<file path="config.mk">
export PLATFORM = ihp-sg13g2
export DESIGN_NAME = nn_weight_loader_flat
export DESIGN_NICKNAME = d
export VERILOG_FILES = /design/src/rtl/nn_weight_loader_if.sv /design/src/rtl/nn_weight_loader.sv /design/src/flat_wrapper.sv
export SDC_FILE = /design/constraint.sdc
export NUM_CORES = 1
export LEC_CHECK = 0
export ABC_AREA = 1
export BUFFER_PORTS_ARGS = -buffer_cell sg13g2_buf_1
export CAP_MARGIN = 40
export CELL_PAD_IN_SITES_DETAIL_PLACEMENT = 1
export CELL_PAD_IN_SITES_GLOBAL_PLACEMENT = 2
export CORE_UTILIZATION = 33
export DETAILED_ROUTE_END_ITERATION = 6
export PLACE_DENSITY_LB_ADDON = 0.1
export SLEW_MARGIN = 30
export SYNTH_ARGS = -nofsm -noshare
export SYNTH_HDL_FRONTEND = slang
export SYNTH_SLANG_ARGS = --single-unit
</file>
<file path="constraint.sdc">
create_clock -name clk -period 3.8 [get_ports clk]
set_clock_uncertainty 0.05 [all_clocks]
set_input_delay 0.38 -clock clk [delete_from_list [all_inputs] [get_ports clk]]
set_output_delay 0.38 -clock clk [all_outputs]
set_load 0.01 [all_outputs]
</file>
<file path="src/rtl/nn_weight_loader_if.sv">
// nn_weight_loader_if: streaming beat input and packed layer write bus of the weight loader
interface nn_weight_loader_if #(
  parameter int IN_WIDTH    = 16,
  parameter int WRITE_WIDTH = 160,
  parameter int ADDR_WIDTH  = 10
);
  logic                   start;
  logic                   abort;
  logic                   in_valid;
  logic [IN_WIDTH-1:0]    in_data;
  logic                   in_ready;
  logic                   weight_write_enable;
  logic                   bias_write_enable;
  logic                   layer_write_select;
  logic [ADDR_WIDTH-1:0]  write_address_select;
  logic [WRITE_WIDTH-1:0] write_in;
  logic                   busy;
  logic                   load_done;
  modport master (
    output start, abort, in_valid, in_data,
    input  in_ready, weight_write_enable, bias_write_enable, layer_write_select,
           write_address_select, write_in, busy, load_done
  );
  modport slave (
    input  start, abort, in_valid, in_data,
    output in_ready, weight_write_enable, bias_write_enable, layer_write_select,
           write_address_select, write_in, busy, load_done
  );
endinterface

</file>
<file path="src/rtl/nn_weight_loader.sv">
// nn_weight_loader: packs narrow beats into wide words and writes L1 weights, L1 bias, L2 weights, L2 bias in order
module nn_weight_loader #(
  parameter int IN_WIDTH       = 16,
  parameter int WRITE_WIDTH    = 160,
  parameter int L1_WEIGHT_ROWS = 784,
  parameter int L2_WEIGHT_ROWS = 16,
  parameter int ADDR_WIDTH     = 10
) (
  input logic clk,
  input logic reset,
  nn_weight_loader_if.slave bus
);
  localparam int BEATS = WRITE_WIDTH / IN_WIDTH;
  localparam int BW = BEATS > 1 ? $clog2(BEATS) : 1;
  localparam logic [BW-1:0] LAST_BEAT = BW'(BEATS - 1);
  localparam logic [ADDR_WIDTH-1:0] L1_LAST = ADDR_WIDTH'(L1_WEIGHT_ROWS - 1);
  localparam logic [ADDR_WIDTH-1:0] L2_LAST = ADDR_WIDTH'(L2_WEIGHT_ROWS - 1);
  typedef enum logic [1:0] {IDLE, FILL, WRITE, DONE} state_t;
  // bit 0 marks a bias section, bit 1 selects Layer2
  typedef enum logic [1:0] {L1W, L1B, L2W, L2B} section_t;
  state_t                state;
  section_t              section;
  logic [ADDR_WIDTH-1:0] addr;
  logic [BW-1:0]         beat;
  always_ff @(posedge clk or posedge reset) begin
    if (reset) begin
      state                    <= IDLE;
      section                  <= L1W;
      addr                     <= '0;
      beat                     <= '0;
      bus.in_ready             <= 1'b0;
      bus.weight_write_enable  <= 1'b0;
      bus.bias_write_enable    <= 1'b0;
      bus.layer_write_select   <= 1'b0;
      bus.write_address_select <= '0;
      bus.write_in             <= '0;
      bus.busy                 <= 1'b0;
      bus.load_done            <= 1'b0;
    end else begin
      bus.weight_write_enable <= 1'b0;
      bus.bias_write_enable   <= 1'b0;
      if (bus.abort) begin
        state         <= IDLE;
        section       <= L1W;
        addr          <= '0;
        beat          <= '0;
        bus.in_ready  <= 1'b0;
        bus.busy      <= 1'b0;
        bus.load_done <= 1'b0;
      end else begin
        case (state)
          IDLE, DONE: if (bus.start) begin
            state         <= FILL;
            section       <= L1W;
            addr          <= '0;
            beat          <= '0;
            bus.in_ready  <= 1'b1;
            bus.busy      <= 1'b1;
            bus.load_done <= 1'b0;
          end
          FILL: if (bus.in_valid) begin
            for (int i = 0; i < BEATS; i++)
              if (beat == BW'(i)) bus.write_in[i*IN_WIDTH +: IN_WIDTH] <= bus.in_data;
            beat <= beat == LAST_BEAT ? '0 : beat + 1'b1;
            if (beat == LAST_BEAT) begin
              state                    <= WRITE;
              bus.in_ready             <= 1'b0;
              bus.weight_write_enable  <= !section[0];
              bus.bias_write_enable    <= section[0];
              bus.layer_write_select   <= section[1];
              bus.write_address_select <= section[0] ? '0 : addr;
            end
          end
          WRITE: begin
            state         <= section == L2B ? DONE : FILL;
            bus.in_ready  <= section != L2B;
            bus.busy      <= section != L2B;
            bus.load_done <= section == L2B;
            if ((section == L1W && addr != L1_LAST) || (section == L2W && addr != L2_LAST))
              addr <= addr + 1'b1;
            else begin
              addr    <= '0;
              section <= section_t'(section + 2'd1);
            end
          end
          default: state <= IDLE;
        endcase
      end
    end
  end
endmodule

</file>
<file path="src/flat_wrapper.sv">
// flat-port wrapper written by rule: the top's interface ports become plain ports
module nn_weight_loader_flat 
#(
  parameter int IN_WIDTH       = 16,
  parameter int WRITE_WIDTH    = 160,
  parameter int L1_WEIGHT_ROWS = 784,
  parameter int L2_WEIGHT_ROWS = 16,
  parameter int ADDR_WIDTH     = 10
)
  (clk, reset, bus_start, bus_abort, bus_in_valid, bus_in_data, bus_in_ready, bus_weight_write_enable, bus_bias_write_enable, bus_layer_write_select, bus_write_address_select, bus_write_in, bus_busy, bus_load_done);
  nn_weight_loader_if #(.IN_WIDTH(IN_WIDTH), .WRITE_WIDTH(WRITE_WIDTH), .ADDR_WIDTH(ADDR_WIDTH)) bus_i ();
  input logic clk;
  input logic reset;
  input wire logic [$bits(bus_i.start)-1:0] bus_start;
  input wire logic [$bits(bus_i.abort)-1:0] bus_abort;
  input wire logic [$bits(bus_i.in_valid)-1:0] bus_in_valid;
  input wire logic [$bits(bus_i.in_data)-1:0] bus_in_data;
  output wire logic [$bits(bus_i.in_ready)-1:0] bus_in_ready;
  output wire logic [$bits(bus_i.weight_write_enable)-1:0] bus_weight_write_enable;
  output wire logic [$bits(bus_i.bias_write_enable)-1:0] bus_bias_write_enable;
  output wire logic [$bits(bus_i.layer_write_select)-1:0] bus_layer_write_select;
  output wire logic [$bits(bus_i.write_address_select)-1:0] bus_write_address_select;
  output wire logic [$bits(bus_i.write_in)-1:0] bus_write_in;
  output wire logic [$bits(bus_i.busy)-1:0] bus_busy;
  output wire logic [$bits(bus_i.load_done)-1:0] bus_load_done;
  assign bus_i.start = bus_start;
  assign bus_i.abort = bus_abort;
  assign bus_i.in_valid = bus_in_valid;
  assign bus_i.in_data = bus_in_data;
  assign bus_in_ready = bus_i.in_ready;
  assign bus_weight_write_enable = bus_i.weight_write_enable;
  assign bus_bias_write_enable = bus_i.bias_write_enable;
  assign bus_layer_write_select = bus_i.layer_write_select;
  assign bus_write_address_select = bus_i.write_address_select;
  assign bus_write_in = bus_i.write_in;
  assign bus_busy = bus_i.busy;
  assign bus_load_done = bus_i.load_done;
  nn_weight_loader #(.IN_WIDTH(IN_WIDTH), .WRITE_WIDTH(WRITE_WIDTH), .L1_WEIGHT_ROWS(L1_WEIGHT_ROWS), .L2_WEIGHT_ROWS(L2_WEIGHT_ROWS), .ADDR_WIDTH(ADDR_WIDTH)) u_core (.clk(clk), .reset(reset), .bus(bus_i));
endmodule
</file>
-- Word-level counts from Yosys, hierarchy flattened
Cells that the tools add are included.
- bitwise gates (word level): 1
- equality and inequality tests: 21
- $add $sub $neg: 3
- mux-type cells: 38
- reductions and logical operators: 24
- operator list (cell ; number):
    10-bit 2-to-1 mux ; 4
    4-bit AND reduction ; 10
    10-bit one-hot mux with 2 select lines ; 1
    4-bit by 3-bit equality test with 1-bit output, second input constant ; 4
    2-bit 2-to-1 mux ; 8
    4-bit 2-to-1 mux ; 4
    1-bit 2-to-1 mux ; 15
    10-bit by 1-bit adder with 10-bit output, second input constant ; 1
    10-bit inequality test, second input constant ; 1
    10-bit by 4-bit inequality test with 1-bit output, second input constant ; 1
    3-bit inequality test, second input constant ; 3
    3-bit AND reduction ; 3
    2-bit equality test, second input constant ; 4
    4-bit by 2-bit equality test with 1-bit output, second input constant ; 2
    4-bit equality test, second input constant ; 2
    4-bit one-hot mux with 2 select lines ; 1
    2-bit one-hot mux with 3 select lines ; 1
    3-bit nonzero test ; 2
    4-bit by 1-bit adder with 4-bit output, second input constant ; 1
    4-bit by 1-bit equality test with 1-bit output, second input constant ; 1
    2-bit logical NOT ; 2
    4-bit logical NOT ; 1
    1-bit one-hot mux with 2 select lines ; 2
    2-bit one-hot mux with 2 select lines ; 1
    11 further kinds ; 12
- word-level logic and storage cells: 108
- bits of input ports: 21
- flip-flop bits (word level): 194
- output and inout port bits: 176

-- Longest topological paths before layout
Gate-level depths: netlist of the first run.
- depth in word-level cells: 6
- depth in mapped cells: 10
- gate-level depth less buffers: 9

-- Worst setup path before layout of the first run
OpenSTA, ideal clock, no wires.
- path kind: input-to-reg
- from: in bus_abort
- to: reg, netlist name u_core.bus.write_address_select[0]
- path buffers: 3
- library setup time: 127 ps
- arrival time: 990 ps
- required time: 3623 ps
- cell stages on the path: 8
- setup slack: 2633 ps
- cell sequence: buf_4 nor3_2 buf_8 nand2_2 buf_8 nor2_2 inv_4 o21ai_1
- cells in the longest elaborated chain, start to end: 2
- RTL lines (item ; RTL line ; text):
    start: declaration ; flat_wrapper.sv:15 ; input wire logic [$bits(bus_i.abort)-1:0] bus_abort;
    1-bit NOT (no source line) ; - ;
    4-bit AND reduction (no source line) ; - ;
No other way between the ends.
A chain may end at the register's enable or synchronous reset.

-- Final worst setup path of the first run
- from: reg u_core.state[1]
- to: reg, netlist name u_core.bus.write_in[13]
- cells in the longest elaborated chain, start to end: 2
- RTL lines (item ; RTL line ; text):
    start: declaration ; nn_weight_loader.sv:21 ; state_t state;
    start signal: assignment ; nn_weight_loader.sv:75 ; state <= section == L2B ? DONE : FILL;
    2-bit by 1-bit equality test with 1-bit output ; nn_weight_loader.sv:51 ; case (state)
    4-bit AND reduction (no source line) ; - ;
No other way between the ends.

==> impl_results.md, run 1 <==
- Port Buffers: 196
- DPL Wire Length: 29.72 mm
- Hold Crit Class: in -> reg
- Max-fanout violation count: 1
- CP startpoint kind: flip-flop
- Grt total ovfl: 0
- N_diodes: 0
- Routing usage on Metal2: 19.84%
- Setup_tns: 0 ns
- Vias: 6,183
- Post-synthesis sequential area ratio: 67.23%
- # clock sinks: 194
- CP max-delay cell: nand3_1
- Wire per inst: 36.96 um
- Cells after Synth: 735
- Failing checks: max-fanout violations
- Netlist cell types: 25
- Largest net degree at the start of global routing: 17
- Fin nets: 1,053
- GP Congestion: 0.5599
- Most used cell, CP: buf_1
- Root Buffer: buf_8
- DP Area: 0.01565 mm^2
- Total power divided by cell area: 322.4 mW/mm^2
- Max_cap viols: 0
- Area Overhead vs Synth: 21.40%
- Slew Limit Fails: 0
- Die width: 242.0 um
- Worst slew pin tran: 0.4107 ns
- Global-route track usage on Metal3: 15.07%
- Commonest non-fill, non-tap cell in the layout: buf_1
- Post-CTS Setup Bufs: 0
- CP bufs+invs: 6
- Crit path DAT: 2.04 ns
- Final Critical Period: 1.848 ns
- Hold Vio Cnt, Final: 0
- GRT Total Usage: 8.633%
- Register bit count reported by yosys: 194
- Worst-Skew Late Latency: 0.38 ns
- DR WL Metal4: 219 um
- Remaining DRCs: 0
- Htree depth: 5
- Tot Pwr: 5532 uW
- DRT iter0 DRCs: 304
- Final Util: 40.73%
- CTS resizes: 0
- Max stage delay on crit path: 0.25 ns
- First-pass GRT wire length: 55.20 mm
- CP delay by family, top: buffers and inverters
- Max Fanout on Critical Path: 8
- Pre-Repair DR Iteration Count: 4
- Worst-path clk slew: 0.03 ns
- Metal4 usage: 0.02241%
- Outcome: finished, violations left
- Core Rows: 54
- Drt via density: 5.991
- CTS max path bufs: 3
- Initial core utilization: 33.55%
- Pleak: 1.568 uW
- Mapped Area: 0.01414 mm^2
- Fillers: 2,874
- Chip height: 242.0 um
- Remaining antenna violation count: 0
- Unrepaired setup endpoints after global routing: false
- Final wirelength: 38.14 mm
- CTS tree: done
- Most frequent cells in the layout: 291 x buf_1, 194 x dfrbpq_1, 191 x nand2_1
- Critical Path Sink Type: flip-flop
- CTS Hold Bufs: 0
- Ys Warns: 1
- Worst setup path class: reg -> reg
- Peak VDD IR: 15.63 mV
- Post-route cell area: 0.01716 mm^2
- CP required: 3.99 ns
- Final-report setup violation count: 0
- Inserted Clock Buffers: 49
- Core area: 0.04213 mm^2
- Period utilization: 48.62%
- Slack of the worst reg-to-reg path: 1.95 ns
- Tapcell Cnt: 0
- Avg Cell Area, Syn: 19.23 um^2
- Relative slew slack: 83.62%
- Dominant synthesized flop cell: dfrbpq_1
- Vias in the first global route: 6,695
- Crit path cell chain: inv_4, nand2_2, nor3_2, buf_1, nand3_1, buf_1, buf_1, buf_1, buf_1, o21ai_1
- Gr busiest metal: Metal2
- Initial antenna violation count: 0
- Metal3 WL post-DR: 18.82 mm
- Routed Metal2 length: 19.10 mm
- Syn_nets: 756
- Ports: 197
- Die area: 0.05855 mm^2
- FMAX: 541.2 MHz
- Share of cells above drive strength 1: 6.686%
-- Yosys cell counts, types with 5 or more instances --
library cell	instances	area share (%)
dfrbpq_1	194	67
nand2_1	191	9.8
o21ai_1	182	12
inv_1	41	1.6
buf_4	28	2.9
nor2_1	23	1.2
buf_2	14	0.90
a21oi_1	12	0.77
nand3_1	12	0.77
nand2_2	5	0.39
nor2_2	5	0.39
nor3_1	5	0.32
-- flip-flops by register name, indices dropped and copies added, names as in the netlist --
name                             count
u_core.bus.write_in                160
u_core.section                       2
u_core.bus.layer_write_select        1
u_core.bus.bias_write_enable         1
u_core.bus.write_address_select     10
u_core.bus.load_done                 1
u_core.state                         2
u_core.addr                         10
u_core.beat                          4
u_core.bus.busy                      1
u_core.bus.weight_write_enable       1
u_core.bus.in_ready                  1
-- report_power, final --
group	switching, uW	total, uW	internal, uW
Clock	630	1880	1250
Combinational	299	450	150
Sequential	106	3200	3090
-- path summary, 6_finish.rpt --
kind	from	cells past startpoint	endpoint
min in group asynchronous	reset	2	u_core.bus.write_in[102]
hold reg to reg	u_core.bus.write_in[125]	2	u_core.bus.write_in[125]
max in group asynchronous	reset	6	u_core.bus.write_in[6]
hold / removal	bus_in_data[6]	3	u_core.bus.write_in[54]
setup reg to reg	u_core.state[1]	10	u_core.bus.write_in[13]
setup / recovery	u_core.state[1]	10	u_core.bus.write_in[13]
-- kinds of logic (layout without fill, tap and decap cells) --
group	Yosys count	in the layout	share of synthesized area, %
simple gates	253	253	13.80
compound gates	197	197	12.73
flops	194	194	67.23
buf+inv	90	387	6.135
xor+xnor	1	1	0.1027
-- per-stage QoR --
stage | cells | hold WS (ns) | worst slack, ns
floorplan | 735 | 0.2303 | 1.491
global placement | 981 | 0.2257 | 1.860
detailed placement | 981 | 0.2310 | 1.739
CTS | 1032 | 0.1412 | 1.971
global route | 1032 | 0.1595 | 1.789
finish | 1032 | 0.1681 | 1.952
-- metal layers --
layer   share of wire, %  vias to the layer above
Metal5                 0                        -
Metal4              0.57                        0
Metal3                49                       47
Metal2                50                     2986
Metal1                 -                     3150
-- layout make-up --
| cell class | instances | area [um^2] | share of cell area, % |
|---|---|---|---|
| repair buffers | 291 | 2112 | 12.31 |
| multi-input cells | 451 | 3765 | 21.94 |
| clock buffers | 49 | 1504 | 8.765 |
| clock inverters | 2 | 10.89 | 0.06344 |
| flip-flops and latches | 194 | 9504 | 55.38 |
| inverters | 45 | 264.9 | 1.544 |
-- worst reg2reg max path, stage by stage, from the launching register on --
cell and delay (ns):
dfrbpq_1 0.22, inv_4 0.04, nand2_2 0.07, nor3_2 0.15, buf_1 0.20, nand3_1 0.25
buf_1 0.17, buf_1 0.13, buf_1 0.14, buf_1 0.16, o21ai_1 0.12
Power figures use the tool's default switching activity.
==> run 2, diff against run 1 <==
--- a/config.mk
+++ b/config.mk
@@ -10,7 +10,7 @@
 export CAP_MARGIN = 40
 export CELL_PAD_IN_SITES_DETAIL_PLACEMENT = 1
 export CELL_PAD_IN_SITES_GLOBAL_PLACEMENT = 2
-export CORE_UTILIZATION = 33
+export CORE_UTILIZATION = 36
 export DETAILED_ROUTE_END_ITERATION = 6
 export PLACE_DENSITY_LB_ADDON = 0.1
 export SLEW_MARGIN = 30
==> constraint.sdc (replaced) <==
create_clock -name clk -period 1.86 [get_ports clk]
set_clock_uncertainty 0.05 [all_clocks]
set_input_delay 0.186 -clock clk [delete_from_list [all_inputs] [get_ports clk]]
set_output_delay 0.186 -clock clk [all_outputs]
set_load 0.01 [all_outputs]
==> run 2 against run 1 <==
Against the previous run:
- the run still ends with max-fanout violations unresolved
- routed wire length shrank 1.9%
- critical path depth shrank 4
- sequential power grew 100%
- design area grew 1.3%
- register-to-register slack worse by 1.6 ns
- first-iteration DRC count down 13%
- combinational power increased by 110%
- worst setup slack worse by 1.6 ns
- critical path type unchanged
- largest power group unchanged
- highest routed layer unchanged
==> impl_results.md, run 2 (synthesis results as in run 1) <==
- Outcome: finished, violations left
- Failing checks: max-fanout violations
- Routed Metal2 length: 19.40 mm
- Root Buffer: buf_8
- Die width: 233.2 um
- CTS resizes: 0
- Max Fanout on Critical Path: 8
- N_diodes: 0
- Drt via density: 5.966
- Register-to-Register Path Depth: 6
- Setup_tns: 0 ns
- Largest net degree at the start of global routing: 17
- Unrepaired setup endpoints after global routing: false
- Die area: 0.05436 mm^2
- Crit path DAT: 1.69 ns
- Peak VDD IR: 19.60 mV
- Worst slew pin tran: 0.3890 ns
- Worst-path clk slew: 0.03 ns
- Hold_ws: 0.05481 ns
- Worst r2r src: u_core.state[0]
- Worst Min Path Start: bus_in_data[7]
- Post-route cell area: 0.01738 mm^2
- DR WL Metal4: 324 um
- Port Buffers: 196
- Critical Path Sink Type: flip-flop
- Tot Pwr: 11,290 uW
- Hold endpoint: u_core.bus.write_in[55]
- Final Util: 44.71%
- Htree depth: 5
- CTS Hold Bufs: 2
- Vias: 6,282
- Inserted Clock Buffers: 49
- Final Critical Period: 1.502 ns
- CP required: 2.04 ns
- Ports: 197
- Pre-Repair DR Iteration Count: 4
- Pleak: 1.354 uW
- Top reg by flops: u_core.bus.write_in
- Final-report setup violation count: 0
- Total power divided by cell area: 649.8 mW/mm^2
- Wire per inst: 35.54 um
- DPL Wire Length: 29.13 mm
- Share of cells above drive strength 1: 7.217%
- CTS tree: done
- Commonest non-fill, non-tap cell in the layout: buf_1
- First-pass GRT wire length: 55.14 mm
- CTS max path bufs: 3
- Final wirelength: 37.43 mm
- Worst-Skew Late Latency: 0.37 ns
- Vias in the first global route: 6,859
- Grt total ovfl: 0
- Fin nets: 1,074
- Remaining DRCs: 0
- Slack of the worst reg-to-reg path: 0.36 ns
- Chip height: 233.2 um
- Remaining antenna violation count: 0
- Post-CTS Setup Bufs: 0
- Most frequent cells in the layout: 303 x buf_1, 194 x dfrbpq_1, 191 x nand2_1
- Tapcell Cnt: 0
- DP Area: 0.01583 mm^2
- FMAX: 665.9 MHz
- Period utilization: 80.74%
- DRT iter0 DRCs: 263
- Initial antenna violation count: 0
- Core area: 0.03887 mm^2
- # clock sinks: 194
- Fillers: 2,603
- Slew Limit Fails: 0
- Hold Crit Class: in -> reg
- Max-fanout violation count: 1
- Worst setup path class: reg -> reg
- Relative slew slack: 84.49%
- Largest register FFs: 160
- Hold Vio Cnt, Final: 0
- Core Rows: 52
- Area Overhead vs Synth: 22.94%
- Critical R2R Capture: u_core.bus.write_in[33]
- Max_cap viols: 0
- Metal3 WL post-DR: 17.70 mm
- Initial core utilization: 36.37%
- GRT Total Usage: 9.128%
- CP startpoint kind: flip-flop
- GP Congestion: 0.5396
- Biggest regs: u_core.bus.write_in (160), u_core.addr (10), u_core.bus.write_address_select (10)
- WHS Path Cells: 3
## run 2: cell count changes in the layout (fill, tap and decap cells not counted), sizes merged
cell	before	now
buf	340	359
dlygate4sd3	0	2
## run 2: metrics by stage
| stage | worst slack, ns | cells |
|---|---|---|
| 5_1_grt | 0.1699 | 1053 |
| 2_1_floorplan | 0.5654 | 735 |
| 3_5_place_dp | 0.3103 | 1000 |
| 6_report | 0.3583 | 1053 |
| 3_3_place_gp | 0.3955 | 1000 |
| 4_1_cts | 0.3312 | 1053 |
## run 2: layer usage
metal | vias up | global-route usage [%] | share of wire [%]
Metal1 | 3204 | - | -
Metal2 | 3027 | 21.90 | 52
Metal3 | 51 | 15.25 | 47
Metal4 | 0 | 0 | 0.87
Metal5 | - | 0 | 0
## run 2: critical path, stage by stage, from the launching register on
cell and delay (ns):
dfrbpq_1 0.23, nand2_2 0.10, nor3_2 0.24, buf_1 0.15, nand3_1 0.25, buf_1 0.21, o21ai_1 0.12
## run 2: worst max-delay path by stage
| stage | start | cells past startpoint | end |
|---|---|---|---|
| global placement | bus_abort | 8 | u_core.bus.write_in[126] |
| global route | u_core.state[1] | 9 | u_core.bus.write_in[126] |
| finish | u_core.state[0] | 6 | u_core.bus.write_in[33] |
| detailed placement | bus_abort | 8 | u_core.bus.write_in[126] |
| CTS | u_core.state[0] | 8 | u_core.bus.write_in[126] |
| floorplan | reset | 1 | u_core.addr[0] |
## run 2: final cells by class
class                           instances  area [um^2]  area share [%]
Sequential cell                       194         9504           54.69
Multi-Input combinational cell        451         3765           21.66
Timing Repair Buffer                  312         2326           13.38
Clock buffer                           49         1504           8.655
Inverter                               45        268.5           1.545
Clock inverter                          2        10.89         0.06264
## run 2: where the power goes
group	switching [uW]	total [uW]	internal, uW
sequential	209	6530	6320
clock	1280	3840	2560
combinational	610	924	315
total	2100	11300	9190
==> run 3, diff against run 2 <==
==> constraint.sdc (replaced) <==
create_clock -name clk -period 1.4 [get_ports clk]
set_clock_uncertainty 0.05 [all_clocks]
set_input_delay 0.14 -clock clk [delete_from_list [all_inputs] [get_ports clk]]
set_output_delay 0.14 -clock clk [all_outputs]
set_load 0.01 [all_outputs]
==> run 3 against run 2 <==
Against the previous run:
- the run still ends with max-fanout violations unresolved
- routed wire length shrank 1.2%
- clock power grew 33%
- sequential power grew 33%
- hold slack lost 0.016 ns
- register-to-register slack lost 0.25 ns
- non-clock buffer count grew 9
- sequential share of layout area shrank 0.68 points
- total power grew 33%
- largest power group unchanged
==> impl_results.md, run 3 (synthesis results as in run 1) <==
- Crit path DAT: 1.47 ns
- Total power divided by cell area: 852.0 mW/mm^2
- Wire per inst: 34.83 um
- Final wirelength: 36.99 mm
- Worst-Skew Late Latency: 0.37 ns
- Relative slew slack: 83.44%
- Die area: 0.05436 mm^2
- Final-report setup violation count: 0
- Hold Crit Class: in -> reg
- Max_cap viols: 0
- Initial antenna violation count: 0
- Uppermost layer routed: Metal4
- Critical R2R Capture: u_core.bus.write_in[133]
- Pre-Repair DR Iteration Count: 4
- Vias in the first global route: 6,887
- Worst Setup SP: u_core.state[1]
- Ports: 197
- Largest register FFs: 160
- FMAX: 772.2 MHz
- Worst r2r src: u_core.state[1]
- Vias: 6,295
- Critical Path Sink Type: flip-flop
- Unrepaired setup endpoints after global routing: false
- Max Fanout on Critical Path: 8
- Register-to-Register Path Depth: 9
- CP startpoint kind: flip-flop
- Die width: 233.2 um
- Core area: 0.03887 mm^2
- GRT Total Usage: 9.065%
- Commonest non-fill, non-tap cell in the layout: buf_1
- Top reg by flops: u_core.bus.write_in
- CTS tree: done
- Routed Metal2 length: 19.24 mm
- Worst-path clk slew: 0.03 ns
- Outcome: finished, violations left
- Largest net degree at the start of global routing: 17
- Share of cells above drive strength 1: 10.45%
- First-pass GRT wire length: 54.82 mm
- DPL Wire Length: 28.89 mm
- Area Overhead vs Synth: 24.53%
- DR WL Metal4: 377 um
- Metal3 WL post-DR: 17.37 mm
- Biggest regs: u_core.bus.write_in (160), u_core.addr (10), u_core.bus.write_address_select (10)
- Most frequent cells in the layout: 276 x buf_1, 192 x dfrbpq_1, 191 x nand2_1
- Slew Limit Fails: 0
- Tot Pwr: 15,000 uW
- Tapcell Cnt: 0
- GP Congestion: 0.5340
- Worst slew pin tran: 0.4153 ns
- Core Rows: 52
- Worst setup path end: u_core.bus.write_in[133]
- # clock sinks: 194
- Drt via density: 5.927
- Htree depth: 5
- Peak VDD IR: 18.52 mV
- Root Buffer: buf_8
- N_diodes: 0
- Inserted Clock Buffers: 49
- Port Buffers: 196
- Grt total ovfl: 0
- CTS max path bufs: 3
- Final Util: 45.29%
- Max-fanout violation count: 1
- Final Critical Period: 1.295 ns
- Fin nets: 1,083
- Failing checks: max-fanout violations
- Chip height: 233.2 um
- Period utilization: 92.50%
- Remaining DRCs: 0
- Initial core utilization: 36.37%
- Hold Vio Cnt, Final: 0
- Remaining antenna violation count: 0
- Slack of the worst reg-to-reg path: 0.11 ns
- CP required: 1.58 ns
- DRT iter0 DRCs: 293
- Pleak: 1.344 uW
- Worst setup path class: reg -> reg
-- run 3: cell count changes in the layout (fill, tap and decap cells not counted) --
cell	delta
buf_1	-27
buf_4	+2
buf_8	+4
buf_2	+27
dfrbpq_2	+2
dlygate4sd3_1	+3
dfrbpq_1	-2
-- run 3: cell type report --
type | count | area [um^2]
clock inverters | 2 | 10.89
inverters | 45 | 268.5
repair buffers | 321 | 2547
clock buffers | 49 | 1504
flip-flops and latches | 194 | 9507
fillers | 2589 | 21270
multi-input cells | 451 | 3765
-- run 3: per-layer routing --
| metal | vias to the layer above | GRT usage (%) |
|---|---|---|
| Metal5 | - | 0 |
| Metal4 | 0 | 0 |
| Metal3 | 34 | 15.09 |
| Metal2 | 3036 | 21.82 |
| Metal1 | 3225 | - |
-- run 3: power breakdown --
part           switching (uW)  internal (uW)  total, uW
Clock                    1700           3400       5090
Combinational             805            442       1250
Sequential                260           8400       8660
-- run 3: what timing repair did --
item / CTS / global route
hold endpoints to repair: 11 / 0
setup endpoints to repair: 1 / 16
resized for setup: 0 / 8
hold buffers: 5 / 0
pin swaps: 1 / 0
setup buffers: 1 / 0
-- run 3: critical path, cell delays in order, from the launching register on --
cell and delay (ns):
dfrbpq_2 0.21, inv_4 0.03, nand2_2 0.07, nor3_2 0.12
buf_8 0.11, buf_1 0.09, nand3_1 0.12, buf_2 0.13
buf_2 0.12, o21ai_1 0.11
-- run 3: worst min path at each step --
stage                                                   from                            endpoint  slack [ns]  depth (start not counted)
final                                              bus_start                     u_core.state[0]        0.04                          5
after floorplan                               u_core.addr[1]                      u_core.addr[1]        0.23                          2
after global placement    u_core.bus.write_address_select[3]  u_core.bus.write_address_select[3]        0.23                          2
after detailed placement             u_core.bus.write_in[91]             u_core.bus.write_in[91]        0.23                          2
after CTS                                          bus_start                     u_core.state[0]        0.02                          5
after global routing                               bus_start                     u_core.state[0]        0.06                          5
-- run 3: per-stage QoR --
step                      area, um^2  setup TNS, ns  hold slack (ns)  cells  worst slack (ns)
final                          17600              0          0.03867   1062            0.1050
after global routing           17600              0          0.06007   1062          0.008692
after CTS                      17590              0          0.02266   1062           0.05174
after detailed placement       15970      -0.003204           0.2290   1005         -0.003204
after global placement         15970              0           0.2261   1005           0.05026
after floorplan                14140              0           0.2303    735            0.1514
